File: config.mk
export PLATFORM = ihp-sg13g2
export DESIGN_NAME = otn_frame_receiver
export DESIGN_NICKNAME = d
export VERILOG_FILES = /design/src/rtl/otn_frame_pkg.sv /design/src/rtl/otn_frame_receiver_line_byte_uart.sv /design/src/rtl/otn_frame_receiver.sv
export SDC_FILE = /design/constraint.sdc
export NUM_CORES = 1
export LEC_CHECK = 0
export ABC_AREA = 1
export BUFFER_PORTS_ARGS = -buffer_cell sg13g2_buf_2
export CAP_MARGIN = 20
export CORE_MARGIN = 35
export CORE_UTILIZATION = 61
export CTS_BUF_LIST = sg13g2_buf_8 sg13g2_buf_16
export DETAILED_ROUTE_END_ITERATION = 8
export PLACE_DENSITY = 0.82
export SYNTH_ARGS = -nofsm -noshare
export SYNTH_HDL_FRONTEND = slang
export SYNTH_SLANG_ARGS = --single-unit
File: constraint.sdc
create_clock -name i_clk -period 3.3 [get_ports i_clk]
set_clock_uncertainty 0.2 [all_clocks]
set_input_delay 0.165 -clock i_clk [delete_from_list [all_inputs] [get_ports i_clk]]
set_output_delay 0.165 -clock i_clk [all_outputs]
set_load 0.1 [all_outputs]
File: src/rtl/otn_frame_pkg.sv
// Shared OTN framing constants, FSM encodings and the CRC-8 byte step
// used by both the mapper and the receiver.
package otn_frame_pkg;

  localparam logic [7:0] FAS0_BYTE    = 8'hF6;
  localparam logic [7:0] FAS1_BYTE    = 8'h28;
  localparam logic [7:0] ACK_BYTE     = 8'h06;
  localparam logic [7:0] NAK_BYTE     = 8'h15;
  localparam logic [7:0] CRC_POLY     = 8'h07;
  // CRC-8 of payload bytes 0x01..0x10 (16 bytes)
  localparam logic [7:0] CRC_TEST_VEC = 8'hB0;

  typedef enum logic [1:0] {HUNT, FAS1, PYLD, CHK} frame_state_t;
  typedef enum logic [1:0] {RX_IDLE, RX_START, RX_DATA, RX_STOP} rx_state_t;
  typedef enum logic {TX_IDLE, TX_SEND} tx_state_t;

  function automatic logic [7:0] crc8_byte(input logic [7:0] crc, input logic [7:0] data);
    logic [7:0] c;
    c = crc ^ data;
    for (int unsigned i = 0; i < 8; i++) begin
      c = c[7] ? ((c << 1) ^ CRC_POLY) : (c << 1);
    end
    return c;
  endfunction

endpackage

File: src/rtl/otn_frame_receiver_line_byte_uart.sv
// Generic 8N1 byte serdes: independent RX and TX halves sharing one bit-rate
// parameter, so the same block serves as line receiver and ack transmitter.
module line_byte_uart
  import otn_frame_pkg::*;
#(
  parameter int unsigned CLKS_PER_BIT = 868
) (
  input  logic       clk,
  input  logic       rst,
  input  logic       rx_line,
  output logic [7:0] rx_byte,
  output logic       rx_vld,
  output logic       rx_err,
  input  logic       tx_req,
  input  logic [7:0] tx_byte,
  output logic       tx_line,
  output logic       tx_busy
);

  localparam int unsigned CW = $clog2(CLKS_PER_BIT);
  localparam logic [CW-1:0] LAST = CW'(CLKS_PER_BIT - 1);
  localparam logic [CW-1:0] HALF = CW'(CLKS_PER_BIT / 2 - 1);

  logic [1:0]    sync;
  logic          prev;
  logic          s;
  rx_state_t     rx_st, rx_st_n;
  logic [CW-1:0] rx_cnt, rx_cnt_n;
  logic [2:0]    rx_idx, rx_idx_n;
  logic [7:0]    rx_sh, rx_sh_n, rx_byte_n;
  logic          rx_vld_n, rx_err_n;

  tx_state_t     tx_st, tx_st_n;
  logic [CW-1:0] tx_cnt, tx_cnt_n;
  logic [3:0]    tx_nbit, tx_nbit_n;
  logic [9:0]    tx_frm, tx_frm_n;
  logic          tx_line_n;

  assign s       = sync[1];
  assign tx_busy = (tx_st == TX_SEND);

  always_ff @(posedge clk) begin
    if (rst) begin
      sync    <= '1;
      prev    <= 1'b1;
      rx_st   <= RX_IDLE;
      rx_cnt  <= '0;
      rx_idx  <= '0;
      rx_sh   <= '0;
      rx_byte <= '0;
      rx_vld  <= 1'b0;
      rx_err  <= 1'b0;
      tx_st   <= TX_IDLE;
      tx_cnt  <= '0;
      tx_nbit <= '0;
      tx_frm  <= '1;
      tx_line <= 1'b1;
    end else begin
      sync    <= {sync[0], rx_line};
      prev    <= s;
      rx_st   <= rx_st_n;
      rx_cnt  <= rx_cnt_n;
      rx_idx  <= rx_idx_n;
      rx_sh   <= rx_sh_n;
      rx_byte <= rx_byte_n;
      rx_vld  <= rx_vld_n;
      rx_err  <= rx_err_n;
      tx_st   <= tx_st_n;
      tx_cnt  <= tx_cnt_n;
      tx_nbit <= tx_nbit_n;
      tx_frm  <= tx_frm_n;
      tx_line <= tx_line_n;
    end
  end

  always_comb begin
    rx_st_n   = rx_st;
    rx_cnt_n  = rx_cnt;
    rx_idx_n  = rx_idx;
    rx_sh_n   = rx_sh;
    rx_byte_n = rx_byte;
    rx_vld_n  = 1'b0;
    rx_err_n  = 1'b0;
    case (rx_st)
      RX_IDLE: begin
        if (prev && !s) begin
          rx_cnt_n = '0;
          rx_st_n  = RX_START;
        end
      end
      RX_START: begin
        if (rx_cnt == HALF) begin
          rx_cnt_n = '0;
          if (s) begin
            rx_err_n = 1'b1;
            rx_st_n  = RX_IDLE;
          end else begin
            rx_idx_n = '0;
            rx_st_n  = RX_DATA;
          end
        end else begin
          rx_cnt_n = rx_cnt + 1'b1;
        end
      end
      RX_DATA: begin
        if (rx_cnt == LAST) begin
          rx_cnt_n = '0;
          rx_sh_n  = {s, rx_sh[7:1]};
          if (rx_idx == 3'd7) rx_st_n = RX_STOP;
          else                rx_idx_n = rx_idx + 1'b1;
        end else begin
          rx_cnt_n = rx_cnt + 1'b1;
        end
      end
      RX_STOP: begin
        if (rx_cnt == LAST) begin
          rx_cnt_n = '0;
          rx_st_n  = RX_IDLE;
          if (s) begin
            rx_vld_n  = 1'b1;
            rx_byte_n = rx_sh;
          end else begin
            rx_err_n = 1'b1;
          end
        end else begin
          rx_cnt_n = rx_cnt + 1'b1;
        end
      end
      default: rx_st_n = RX_IDLE;
    endcase
  end

  // TX shifts a {stop, data, start} frame out LSB-first; requests are only
  // accepted while idle.
  always_comb begin
    tx_st_n   = tx_st;
    tx_cnt_n  = tx_cnt;
    tx_nbit_n = tx_nbit;
    tx_frm_n  = tx_frm;
    case (tx_st)
      TX_IDLE: begin
        if (tx_req) begin
          tx_frm_n  = {1'b1, tx_byte, 1'b0};
          tx_cnt_n  = '0;
          tx_nbit_n = '0;
          tx_st_n   = TX_SEND;
        end
      end
      TX_SEND: begin
        if (tx_cnt == LAST) begin
          tx_cnt_n = '0;
          if (tx_nbit == 4'd9) begin
            tx_st_n = TX_IDLE;
          end else begin
            tx_frm_n  = {1'b1, tx_frm[9:1]};
            tx_nbit_n = tx_nbit + 1'b1;
          end
        end else begin
          tx_cnt_n = tx_cnt + 1'b1;
        end
      end
      default: tx_st_n = TX_IDLE;
    endcase
    tx_line_n = (tx_st_n == TX_SEND) ? tx_frm_n[0] : 1'b1;
  end

endmodule

File: src/rtl/otn_frame_receiver.sv
// OTN line receiver: deserialises 8N1 bytes, hunts FAS, streams payload,
// checks the trailing CRC-8 and optionally returns ACK/NAK on the ack line.
module otn_frame_receiver
  import otn_frame_pkg::*;
#(
  parameter int unsigned CLKS_PER_BIT = 868,
  parameter int unsigned PYLD_BYTES   = 16,
  parameter int unsigned TIMEOUT_CYC  = 1 << 20
) (
  input  logic       i_clk,
  input  logic       i_rst,
  input  logic       i_otn_rx_data,
  output logic       o_otn_tx_ack,
  input  logic       i_arq_en,
  output logic [7:0] o_pyld_data,
  output logic       o_pyld_valid,
  output logic       o_frame_good,
  output logic       o_frame_bad,
  output logic       o_line_err,
  output logic [7:0] o_crc_val
);

  localparam int unsigned PCW = $clog2(PYLD_BYTES + 1);
  localparam int unsigned TCW = $clog2(TIMEOUT_CYC + 1);
  localparam logic [PCW-1:0] PLAST = PCW'(PYLD_BYTES - 1);
  localparam logic [TCW-1:0] TLAST = TCW'(TIMEOUT_CYC - 1);

  logic [7:0]     rx_byte;
  logic           byte_vld, rx_err;
  logic           ack_busy;
  logic           rx_tx_line_unused, rx_tx_busy_unused;
  logic [7:0]     tx_rx_byte_unused;
  logic           tx_rx_vld_unused, tx_rx_err_unused;

  frame_state_t   state, state_n;
  logic [PCW-1:0] pcnt, pcnt_n;
  logic [TCW-1:0] tmo, tmo_n;
  logic [7:0]     crc, crc_n, crc_val, crc_val_n;
  logic           good, good_n, bad, bad_n;
  logic           ack_req, ack_req_n;
  logic [7:0]     ack_byte, ack_byte_n;
  logic           emitted, abort, match;

  line_byte_uart #(.CLKS_PER_BIT(CLKS_PER_BIT)) u_rx (
    .clk     (i_clk),
    .rst     (i_rst),
    .rx_line (i_otn_rx_data),
    .rx_byte (rx_byte),
    .rx_vld  (byte_vld),
    .rx_err  (rx_err),
    .tx_req  (1'b0),
    .tx_byte (8'h00),
    .tx_line (rx_tx_line_unused),
    .tx_busy (rx_tx_busy_unused)
  );

  line_byte_uart #(.CLKS_PER_BIT(CLKS_PER_BIT)) u_tx (
    .clk     (i_clk),
    .rst     (i_rst),
    .rx_line (1'b1),
    .rx_byte (tx_rx_byte_unused),
    .rx_vld  (tx_rx_vld_unused),
    .rx_err  (tx_rx_err_unused),
    .tx_req  (ack_req),
    .tx_byte (ack_byte),
    .tx_line (o_otn_tx_ack),
    .tx_busy (ack_busy)
  );

  assign o_pyld_data  = rx_byte;
  assign o_pyld_valid = byte_vld && (state == PYLD);
  assign o_frame_good = good;
  assign o_frame_bad  = bad;
  assign o_line_err   = rx_err;
  assign o_crc_val    = crc_val;

  always_ff @(posedge i_clk) begin
    if (i_rst) begin
      state    <= HUNT;
      pcnt     <= '0;
      tmo      <= '0;
      crc      <= '0;
      crc_val  <= '0;
      good     <= 1'b0;
      bad      <= 1'b0;
      ack_req  <= 1'b0;
      ack_byte <= '0;
    end else begin
      state    <= state_n;
      pcnt     <= pcnt_n;
      tmo      <= tmo_n;
      crc      <= crc_n;
      crc_val  <= crc_val_n;
      good     <= good_n;
      bad      <= bad_n;
      ack_req  <= ack_req_n;
      ack_byte <= ack_byte_n;
    end
  end

  // An abort only reports a bad frame once payload has reached the sink.
  always_comb begin
    state_n    = state;
    pcnt_n     = pcnt;
    crc_n      = crc;
    crc_val_n  = crc_val;
    tmo_n      = '0;
    good_n     = 1'b0;
    bad_n      = 1'b0;
    ack_req_n  = 1'b0;
    ack_byte_n = ack_byte;
    match      = (rx_byte == crc);
    emitted    = (state == CHK) || ((state == PYLD) && (pcnt != '0));
    abort      = (state != HUNT) && (rx_err || ((tmo == TLAST) && !byte_vld));
    if (state != HUNT) tmo_n = byte_vld ? '0 : tmo + 1'b1;
    if (abort) begin
      state_n = HUNT;
      tmo_n   = '0;
      if (emitted) begin
        bad_n      = 1'b1;
        ack_req_n  = i_arq_en;
        ack_byte_n = NAK_BYTE;
      end
    end else if (byte_vld) begin
      case (state)
        HUNT: if (rx_byte == FAS0_BYTE) state_n = FAS1;
        FAS1: begin
          if (rx_byte == FAS1_BYTE) begin
            state_n = PYLD;
            crc_n   = '0;
            pcnt_n  = '0;
          end else if (rx_byte != FAS0_BYTE) begin
            state_n = HUNT;
          end
        end
        PYLD: begin
          crc_n  = crc8_byte(crc, rx_byte);
          pcnt_n = pcnt + 1'b1;
          if (pcnt == PLAST) state_n = CHK;
        end
        CHK: begin
          crc_val_n  = crc;
          good_n     = match;
          bad_n      = !match;
          ack_req_n  = i_arq_en;
          ack_byte_n = match ? ACK_BYTE : NAK_BYTE;
          state_n    = HUNT;
        end
        default: state_n = HUNT;
      endcase
    end
  end

  ack_overlap: assert property (@(posedge i_clk) disable iff (i_rst) !(ack_req && ack_busy));

endmodule

### After elaboration in Yosys (flattened, before gate mapping)

Cells that the tools add are included.

| storage, ports and cells | value |
|---|---|
| flip-flop bits (word level) | 117 |
| bits of input ports | 4 |
| output and inout bits | 21 |
| logic and storage cells | 178 |

| cells by class | value |
|---|---|
| add/sub/neg operators | 6 |
| eq/ne operators | 32 |
| mux-type cells | 66 |
| bitwise logic cells | 17 |
| reductions and logical operators | 33 |

Operators with widths:

| cell | count |
|---|---|
| $mux W10 | 8 |
| $mux W8 | 5 |
| $pmux W10 S2 | 2 |
| $mux W3 | 12 |
| $pmux W10 S3 | 1 |
| $not A3 Y3 | 8 |
| $add A21 B1 Y21 const B | 1 |
| $eq A21 B20 Y1 const B | 1 |
| $add A10 B1 Y10 const B | 2 |
| $eq A10 B10 Y1 const B | 2 |
| $mux W2 | 10 |
| $ne A2 B2 Y1 const B | 8 |
| $pmux W2 S4 | 2 |
| $pmux W8 S2 | 1 |
| $mux W1 | 15 |
| $mux W4 | 3 |
| $ne A2 B1 Y1 const B | 6 |
| $reduce_and A3 Y1 | 4 |
| $eq A10 B9 Y1 const B | 1 |
| $mux W5 | 2 |
| $pmux W5 S2 | 1 |
| $reduce_and A5 Y1 | 2 |
| $reduce_bool A2 Y1 | 5 |
| $eq A2 B2 Y1 const B | 4 |
| other kinds (27) | 48 |

### Logic depth before layout (Yosys ltp)

Gate-level depths: netlist (run 1).

| depth | value |
|---|---|
| word-level depth | 18 |
| gate-level depth with buffers | 16 |
| mapped depth without buffers | 14 |

### Hierarchy

From an unflattened synthesis (run 1), not the netlist that was laid out.

| unflattened totals | value |
|---|---|
| cell total of the unflattened synthesis | 1099 |
| area total of the unflattened synthesis | 16298.5 um^2 |

By module, submodules not included:

| module | times used | cells each | area an instance (um^2) | sequential area each (um^2) |
|---|---|---|---|---|
| line_byte_uart at u_rx | 1 | 397 | 5829.6 | 3037.3 |
| line_byte_uart at u_tx | 1 | 401 | 5764.2 | 3037.3 |
| otn_frame_receiver | 1 | 301 | 4704.7 | 2449.4 |

### Least setup slack after synthesis (run 1)

No wires, ideal clock.

| timing | value |
|---|---|
| path type | reg2reg |
| start point | register tmo[0] |
| end point | register tmo[12] |
| library setup time | 0.121 ns |
| arrival time | 2.081 ns |
| data required time | 2.979 ns |
| setup slack | 0.898 ns |
| stages on the path, launching flop included | 17 |
| path buffers | 3 |
| clock period less this slack | 2.402 ns |
| path through | dfrbpq_1 > nand2_2 > nor3_2 > nand4_1 > nor3_2 > nand4_1 > nor3_2 > nand4_1 > nor3_2 > nand4_1 > nand2_2 > nand2_2 > buf_8 > nand4_1 > buf_4 > buf_8 > nor2_1 |

| between the ends | value |
|---|---|
| longest elaborated chain between the ends | 5 |
| elaborated cells on any way between the ends | 6 |
| classes of those cells | add/sub: 1; eq/ne: 1; reduce/logical: 4 |

Ends and longest elaborated chain:

| item | RTL line | source |
|---|---|---|
| from (decl) | otn_frame_receiver.sv:37 | `logic [TCW-1:0] tmo, tmo_n;` |
| from (signal assigned) | otn_frame_receiver.sv:91 | `tmo <= tmo_n;` |
| parallel branches: the longest is 5 deep, another holds $add A21 B1 Y21 | - |  |

Parallel ways; which one is timed is not known.
A chain may end at the register's enable or synchronous reset.

### Final worst setup path (run 1)

| timing | value |
|---|---|
| start point | register tmo[0] |
| end point | register tmo[5] |

Same word-level chain as after synthesis.

==> results of run 1 <==
-- state kept, by name, summed over array words and instances (netlist names), 5 cells and up --
register and cells:
u_tx.tx_cnt 10, o_crc_val 8, u_rx.rx_cnt 10, pcnt 5, crc 8, tmo 21
u_tx.tx_frm 10, u_rx.rx_sh 8, u_rx.rx_byte 8
-- synthesized netlist by cell type --
| library cell | instances | area, um^2 |
|---|---|---|
| sg13g2_a21oi_1 | 69 | 626 |
| sg13g2_a221oi_1 | 4 | 58.1 |
| sg13g2_a22oi_1 | 5 | 54.2 |
| sg13g2_and2_1 | 1 | 9.07 |
| sg13g2_and3_1 | 4 | 50.8 |
| sg13g2_buf_1 | 18 | 131 |
| sg13g2_buf_4 | 2 | 29.0 |
| sg13g2_buf_8 | 4 | 94.3 |
| sg13g2_dfrbpq_1 | 112 | 5490 |
| sg13g2_inv_1 | 85 | 463 |
| sg13g2_nand2_1 | 74 | 537 |
| sg13g2_nand2_2 | 3 | 32.7 |
| sg13g2_nand2b_1 | 11 | 99.8 |
| sg13g2_nand3_1 | 28 | 254 |
| sg13g2_nand3b_1 | 2 | 25.4 |
| sg13g2_nand4_1 | 9 | 98.0 |
| sg13g2_nor2_1 | 82 | 595 |
| sg13g2_nor2_2 | 4 | 43.5 |
| sg13g2_nor2b_1 | 14 | 127 |
| sg13g2_nor3_1 | 23 | 209 |
| sg13g2_nor3_2 | 4 | 65.3 |
| sg13g2_nor4_1 | 8 | 87.1 |
| sg13g2_o21ai_1 | 50 | 454 |
| sg13g2_tiehi | 1 | 7.26 |
| sg13g2_xnor2_1 | 24 | 348 |
| sg13g2_xor2_1 | 8 | 116 |
-- cell families (layout without fill, tap and decap cells) --
kind of cell / after synthesis / count (layout) / synth area share, %
compound gates: 128 / 128 / 11.8
flops: 112 / 112 / 54.3
xor+xnor: 32 / 32 / 4.60
buf+inv: 109 / 158 / 7.10
other cells: 1 / 112 / 0.0719
simple gates: 267 / 267 / 22.1
-- worst paths after layout --
| path | to | depth (start not counted) |
|---|---|---|
| setup reg to reg | tmo[5] | 14 |
| setup / recovery | tmo[5] | 14 |
| hold reg to reg | u_rx.sync[1] | 1 |
| hold / removal | u_rx.sync[1] | 1 |
-- cell usage in the layout (no fill, tap or decap), drive strengths merged, types with 4 or more instances in the layout --
cell,instances
o21ai,50
nand2b,11
and3,4
nor2b,14
dfrbpq,112
xnor2,24
a22oi,5
buf,70
a221oi,4
nor4,8
nand4,9
a21oi,69
nor3,27
nand3,28
nor2,86
inv,85
tiehi,112
xor2,8
nand2,77
-- layer usage --
metal	GRT usage [%]	up-vias	wire length, um
Metal1	-	2417	-
Metal2	14.1	2014	8740
Metal3	8.42	129	6610
Metal4	0.133	0	559
Metal5	0	-	0
-- repair_timing --
item,4_1_cts,5_1_grt
hold endpoints to repair,9,0
setup endpoints to repair,0,0
hold buffers,3,0
-- stage by stage --
step | power (mW) | hold WS (ns) | cells
final | 3.09 | 0.0803 | 809
after global routing | 3.17 | 0.101 | 809
after CTS | 3.10 | 0.0877 | 809
after detailed placement | 2.01 | 0.0615 | 789
after global placement | 2.00 | 0.0642 | 789
after floorplan | 1.98 | 0.0516 | 760
-- power breakdown --
part | internal [mW] | switching (mW)
combinational | 0.0364 | 0.0924
sequential | 1.86 | 0.0156
clock | 0.725 | 0.366
-- final cells by class --
class                      count  area, um^2
clock buffer                  17         749
timing repair buffer          56         477
fill                         696        4170
inverter                      85         463
tie                          112         813
multi-input combinational    427        3890
sequential                   112        5490
-- critical path, stage by stage, from the launching register on --
cell	delay [ns]
sg13g2_dfrbpq_1	0.21
sg13g2_nand2_2	0.09
sg13g2_nor3_2	0.15
sg13g2_nand4_1	0.25
sg13g2_nor3_2	0.21
sg13g2_nand4_1	0.24
sg13g2_nor3_2	0.19
sg13g2_nand4_1	0.24
sg13g2_nor3_2	0.19
sg13g2_nand4_1	0.17
sg13g2_nand2_2	0.08
sg13g2_nand2_2	0.10
sg13g2_nand4_1	0.17
sg13g2_buf_1	0.22
sg13g2_nor2_1	0.07
==> flow_results.org, run 1 <==
** Synthesis
- Synthesis instantiated 26 different standard cells from the library.
- Cell area after synthesis :: 0.0101 mm^2
- Synthesized instance count :: 649
- Register bit count reported by yosys :: 112
- Share of the yosys chip area belonging to registers :: 54.3%
- For this run, the number of Yosys warnings is 1.
- Dividing the synthesized area by the synthesized cell count gives 15.6 um^2.

** CTS
- The tree is rooted in a sg13g2_buf_8.
- Number of post-CTS setup repair buffers :: 0
- Once the clock tree was built, the resizer swapped 0 gates to a different size.
- # H-tree levels :: 4
- For this design, the sink count on the clock tree is 112.
- CTS tree :: built
- Buffer depth of the longest clock path :: 2
- After clock tree synthesis, the clock-pin slew on the worst setup and hold paths is 0.03 ns.
- Worst-Skew Late Latency :: 0.30 ns
- Number of clock buffers inserted by TritonCTS :: 17

** Global route
- The number of global-route vias before repair was 4492.
- The first global-routing pass estimated 26200 um of wire.
- Overall track demand over capacity in global routing :: 5.52%
- Grt total ovfl :: 0
- Entering global routing, the biggest net connects 17 pins.
- The initial antenna violation count was 0.

** Run status
- The checks that failed: fanout limit.
- Run status :: complete, but fails checks

** Worst setup path
- At the worst endpoint, the required time is 3.27 ns.
- Critical register-to-register path startpoint :: tmo[0]
- Start-to-end type of the worst setup path :: register to register
- For flop-to-flop paths, the worst setup slack is 0.40 ns.
- Data arrives at the worst endpoint at 2.87 ns.
- Worst Path Max Fanout :: 8
- STA classifies the critical path endpoint as a register.
- Worst Setup SP :: tmo[0]
- Type of origin of the critical path :: register

** Die
- Num rows :: 33
- For this configuration, the core starts out at a cell density of 62.9%.
- Across the placement rows, the number of tap cells is 0.
- Total Die Area :: 0.0395 mm^2
- In this run the vertical extent of the chip is 199 um.
- After floorplanning, the core was sized to cover 0.0160 mm^2.
- Pin placement for this block handled 25 I/O pins.
- From left edge to right edge, the die measures 199 um.

** Detailed routing
- Vias per inst :: 5.64
- Detailed Route Iter0 Violations :: 252
- Drt drc :: 0
- Before antenna repair, the detailed router went through 5 iterations.
- Final routed wire length divided by cell count :: 19.7 um
- Remaining antenna violation count :: 0
- Total via count after detailed routing :: 4560
- After detailed routing, the total wire length is 15900 um.

** Placement
- Worst-case setup slack after placement :: 0.433 ns
- During placement, the flow inserted port buffers numbering 24.
- GP Congestion :: 0.494
- Area after DPL :: 0.0111 mm^2
- Estimated wirelength of the detail-placed design :: 12200 um

** Power and ir drop
- VDD sags by at most 4670 uV.
- For this design the static power due to leakage is 328 nW.
- For this design the ratio of total power to cell area is 260 mW/mm^2.

** Timing
- Post-route setup slack :: 0.401 ns
- Counting I/O delays and the setup requirement, the final critical path takes 2.90 ns.
- Pins over their fanout limit :: 1
- Final sum of negative setup slack :: 0 ns
- The number of endpoints with negative hold slack in the final report was 0.
- Measured against its own limit, the worst slew margin works out to 83.4%.
- For the pin with the worst max-slew slack, the measured transition is 0.416 ns.
- The final max-slew violation count was 0.
- Setup repair after global routing left no endpoint under its margin.
- Final setup violation count :: 0
- Post-route fraction of the period consumed by the critical path :: 87.8%
- For this run, the top clock speed supported by timing is 345 MHz.

** Final layout
- For this run, the post-layout net count is 815.
- Cells with a size suffix above 1 make up 6.43% of the layout.
- After routing the design area is 0.0119 mm^2.
- Antenna fix cells :: 0
- Post-layout util :: 74.0%
- From synthesis to final layout, the design area changed by 17.6%.

** Run
- Count of max-cap constraint violations :: 0

** Worst hold path
- Class of the most critical hold timing path :: register to register
- Hold_sp :: u_rx.sync[0]
Note: power is estimated with default switching activity, not from simulation.
==> run 2, diff against run 1 <==
--- a/config.mk
+++ b/config.mk
@@ -6,7 +6,7 @@
 export NUM_CORES = 1
 export LEC_CHECK = 0
 export ABC_AREA = 1
-export BUFFER_PORTS_ARGS = -buffer_cell sg13g2_buf_2
+export BUFFER_PORTS_ARGS = -buffer_cell sg13g2_buf_4
 export CAP_MARGIN = 20
 export CORE_MARGIN = 35
 export CORE_UTILIZATION = 61
==> run 2 against run 1 <==
The run still ends with fanout limit unresolved. Critical path depth up 3. Wire length decreased by 0.24%. Clock power hardly changed. Register-to-register slack got worse by 0.05 ns. Final cell count rose by 0.25%. Worst setup slack lost 0.053 ns. Worst hold slack worse by 0.014 ns. Design area up 1.2%. Combinational power is essentially flat. Clock-buffer cell count is the same. Critical endpoint is now crc[1]. Largest cell class unchanged.
==> flow_results.org, run 2 (synthesis results as in run 1) <==
** Final layout
- The finished layout holds 811 standard cells, fillers aside.
- The register with the most flip-flops in the layout has 21 of them.
- Reg with most FFs :: tmo
- Of the cells placed in the final design, the portion with a size suffix greater than 1 is 6.54%.
- Number of filler cells placed in the layout :: 692
- Commonest cells after routing, fill and taps aside :: sg13g2_dfrbpq_1, sg13g2_tiehi, sg13g2_inv_1, sg13g2_nor2_1, sg13g2_nand2_1
- The number of antenna diodes in the final layout is 0.
- The area growth from synthesis to layout is 19.1%.
- Post-layout util :: 74.9%
- Total number of nets in the final design :: 817
- After routing the design area is 0.0120 mm^2.

** Timing
- Rel. slew slack :: 83.2%
- In the final timing run, aggregate negative setup slack is 0 ns.
- Max Freq :: 339 MHz
- Of the available clock period, the critical path in the final layout requires 89.5%.
- Final setup violation count :: 0
- Final Max Tran Viols :: 0
- Post-route setup slack :: 0.348 ns
- Hold violation count in the final report :: 0
- Actual slew at the worst max-slew pin :: 0.421 ns
- Across all hold checks on the routed design, the worst slack comes to 0.0658 ns.
- The number of max-fanout violations in the final report was 1.
- Min Clock Period, post-route :: 2.95 ns
- Setup repair after global routing left no endpoint under its margin.

** Global route
- Initial antenna violation count :: 0
- The number of global-route vias before repair came to 4330.
- The total overflow left after global routing is 0.
- The first global-routing pass estimated 26000 um of wire.
- Entering global routing, the biggest net connects 17 pins.
- For this run, the total global-route usage over all layers was measured as 5.46%.

** Placement
- Estimated wirelength of the detail-placed design :: 12200 um
- Prior to clock tree synthesis, the placed netlist has a worst setup slack of 0.431 ns.
- Area after DPL :: 0.0112 mm^2
- Input and output buffers added on the ports amount to 24.
- After detailed placement, the design holds a cell count of 789.
- The congestion estimate from routability-driven global placement came to 0.495.

** Detailed routing
- Final routed wire length divided by cell count :: 19.6 um
- For this run, the detailed router's first-pass iteration total came to 4.
- Total Wirelength :: 15900 um
- Drt drc :: 0
- Detailed Route Iter0 Violations :: 194
- The detail route stage leaves a number of antenna-violating nets equal to 0.
- Vias per inst :: 5.56
- Detailed routing placed a total of 6340 um of wire on Metal3.
- Total via count after detailed routing :: 4510
- After detailed routing, the wire length on Metal2 is 8820 um.
- Metal4 wire len :: 702 um

** CTS
- In this run the clock root is driven by a sg13g2_buf_8.
- CTS clk-pin slew, worst paths :: 0.03 ns
- Counting every sink on the clock net gives 112.
- At the later pin of the worst-skew pair, clock insertion delay measures 0.29 ns.
- Once the clock tree was built, the resizer swapped 0 gates to a different size.
- No sink is reached through more buffers than the 2 on the longest clock path.
- CTS tree :: built
- Counting the buffers created by CTS gives 17.
- # H-tree levels :: 4

** Worst setup path
- Worst Setup End Kind :: register
- Type of origin of the critical path :: register
- For the worst setup path, the data required time is 3.27 ns.
- The worst setup path is of the register to register kind.
- At the worst endpoint, the arrival time is 2.92 ns.
- Worst Path Max Fanout :: 8

** Die
- The initialized floorplan defines 33 standard-cell rows.
- Core region area :: 0.0160 mm^2
- The flow inserted 0 tap cells.
- From bottom edge to top edge, the die measures 199 um.
- The initial utilization of the core area, before any placement, comes to 62.9%.
- Total Die Area :: 0.0395 mm^2
- DIE WIDTH :: 199 um
- During I/O placement, the number of pins put on the boundary was 25.

** Power and ir drop
- The analysis attributes to cell leakage a power of 322 nW.
- Overall power :: 3.09 mW
- IR drop worst, VDD :: 12800 uV
- Pwr Density :: 257 mW/mm^2

** Worst hold path
- Class of the most critical hold timing path :: register to register

** Run status
- Violations in the final reports :: fanout limit
- The flow ran to the end, but the final reports show violations.

** Run
- Max-cap violations in this run came to 0.
==> run 2: cell count changes in the layout (fill, tap and decap cells not counted) <==
cell          before  now
sg13g2_buf_1      29   30
sg13g2_buf_4       0   24
sg13g2_buf_2      24    1
==> run 2: area by class of cell <==
class | instances | area, um^2 | area share (%)
repair buffers | 58 | 624 | 5.19
inverters | 85 | 463 | 3.85
clock buffers | 17 | 749 | 6.23
flip-flops and latches | 112 | 5490 | 45.6
tie cells | 112 | 813 | 6.76
multi-input cells | 427 | 3890 | 32.3
==> run 2: timing repair <==
item / CTS / global route
endpoints found under the hold margin: 5 / 0
setup endpoints to repair: 0 / 1
hold buffers: 3 / 0
setup buffers: 0 / 2
==> run 2: final timing paths <==
| check | start | end | slack, ns | cells after the start |
|---|---|---|---|---|
| hold / removal | u_rx.sync[0] | u_rx.sync[1] | 0.07 | 1 |
| setup reg to reg | tmo[0] | crc[1] | 0.35 | 17 |
| setup / recovery | tmo[0] | crc[1] | 0.35 | 17 |
| hold reg to reg | u_rx.sync[0] | u_rx.sync[1] | 0.07 | 1 |
==> run 2: per-layer routing <==
| metal | share of wire, % | up-vias | track usage [%] |
|---|---|---|---|
| Metal5 | 0 | - | 0 |
| Metal4 | 4.4 | 0 | 0.0111 |
| Metal3 | 40 | 126 | 7.88 |
| Metal2 | 56 | 1967 | 14.7 |
| Metal1 | - | 2417 | - |
==> run 2: critical path, stage by stage (launching register included) <==
cell and delay [ns]:
sg13g2_dfrbpq_1 0.21, sg13g2_nand2_2 0.10, sg13g2_nor3_2 0.17, sg13g2_nand4_1 0.25, sg13g2_nor3_2 0.22, sg13g2_nand4_1 0.15
sg13g2_buf_2 0.11, sg13g2_nor3_2 0.16, sg13g2_nand4_1 0.26, sg13g2_nor3_2 0.18, sg13g2_nand4_1 0.15, sg13g2_nand2_2 0.07
sg13g2_nand2_2 0.09, sg13g2_buf_1 0.17, sg13g2_buf_1 0.16, sg13g2_nand3_1 0.07, sg13g2_nand2_1 0.07, sg13g2_nor2_1 0.05
==> run 2: power breakdown <==
part / switching [mW] / internal (mW)
logic: 0.0928 / 0.0375
clock network: 0.358 / 0.725
registers: 0.0160 / 1.86
total: 0.467 / 2.62
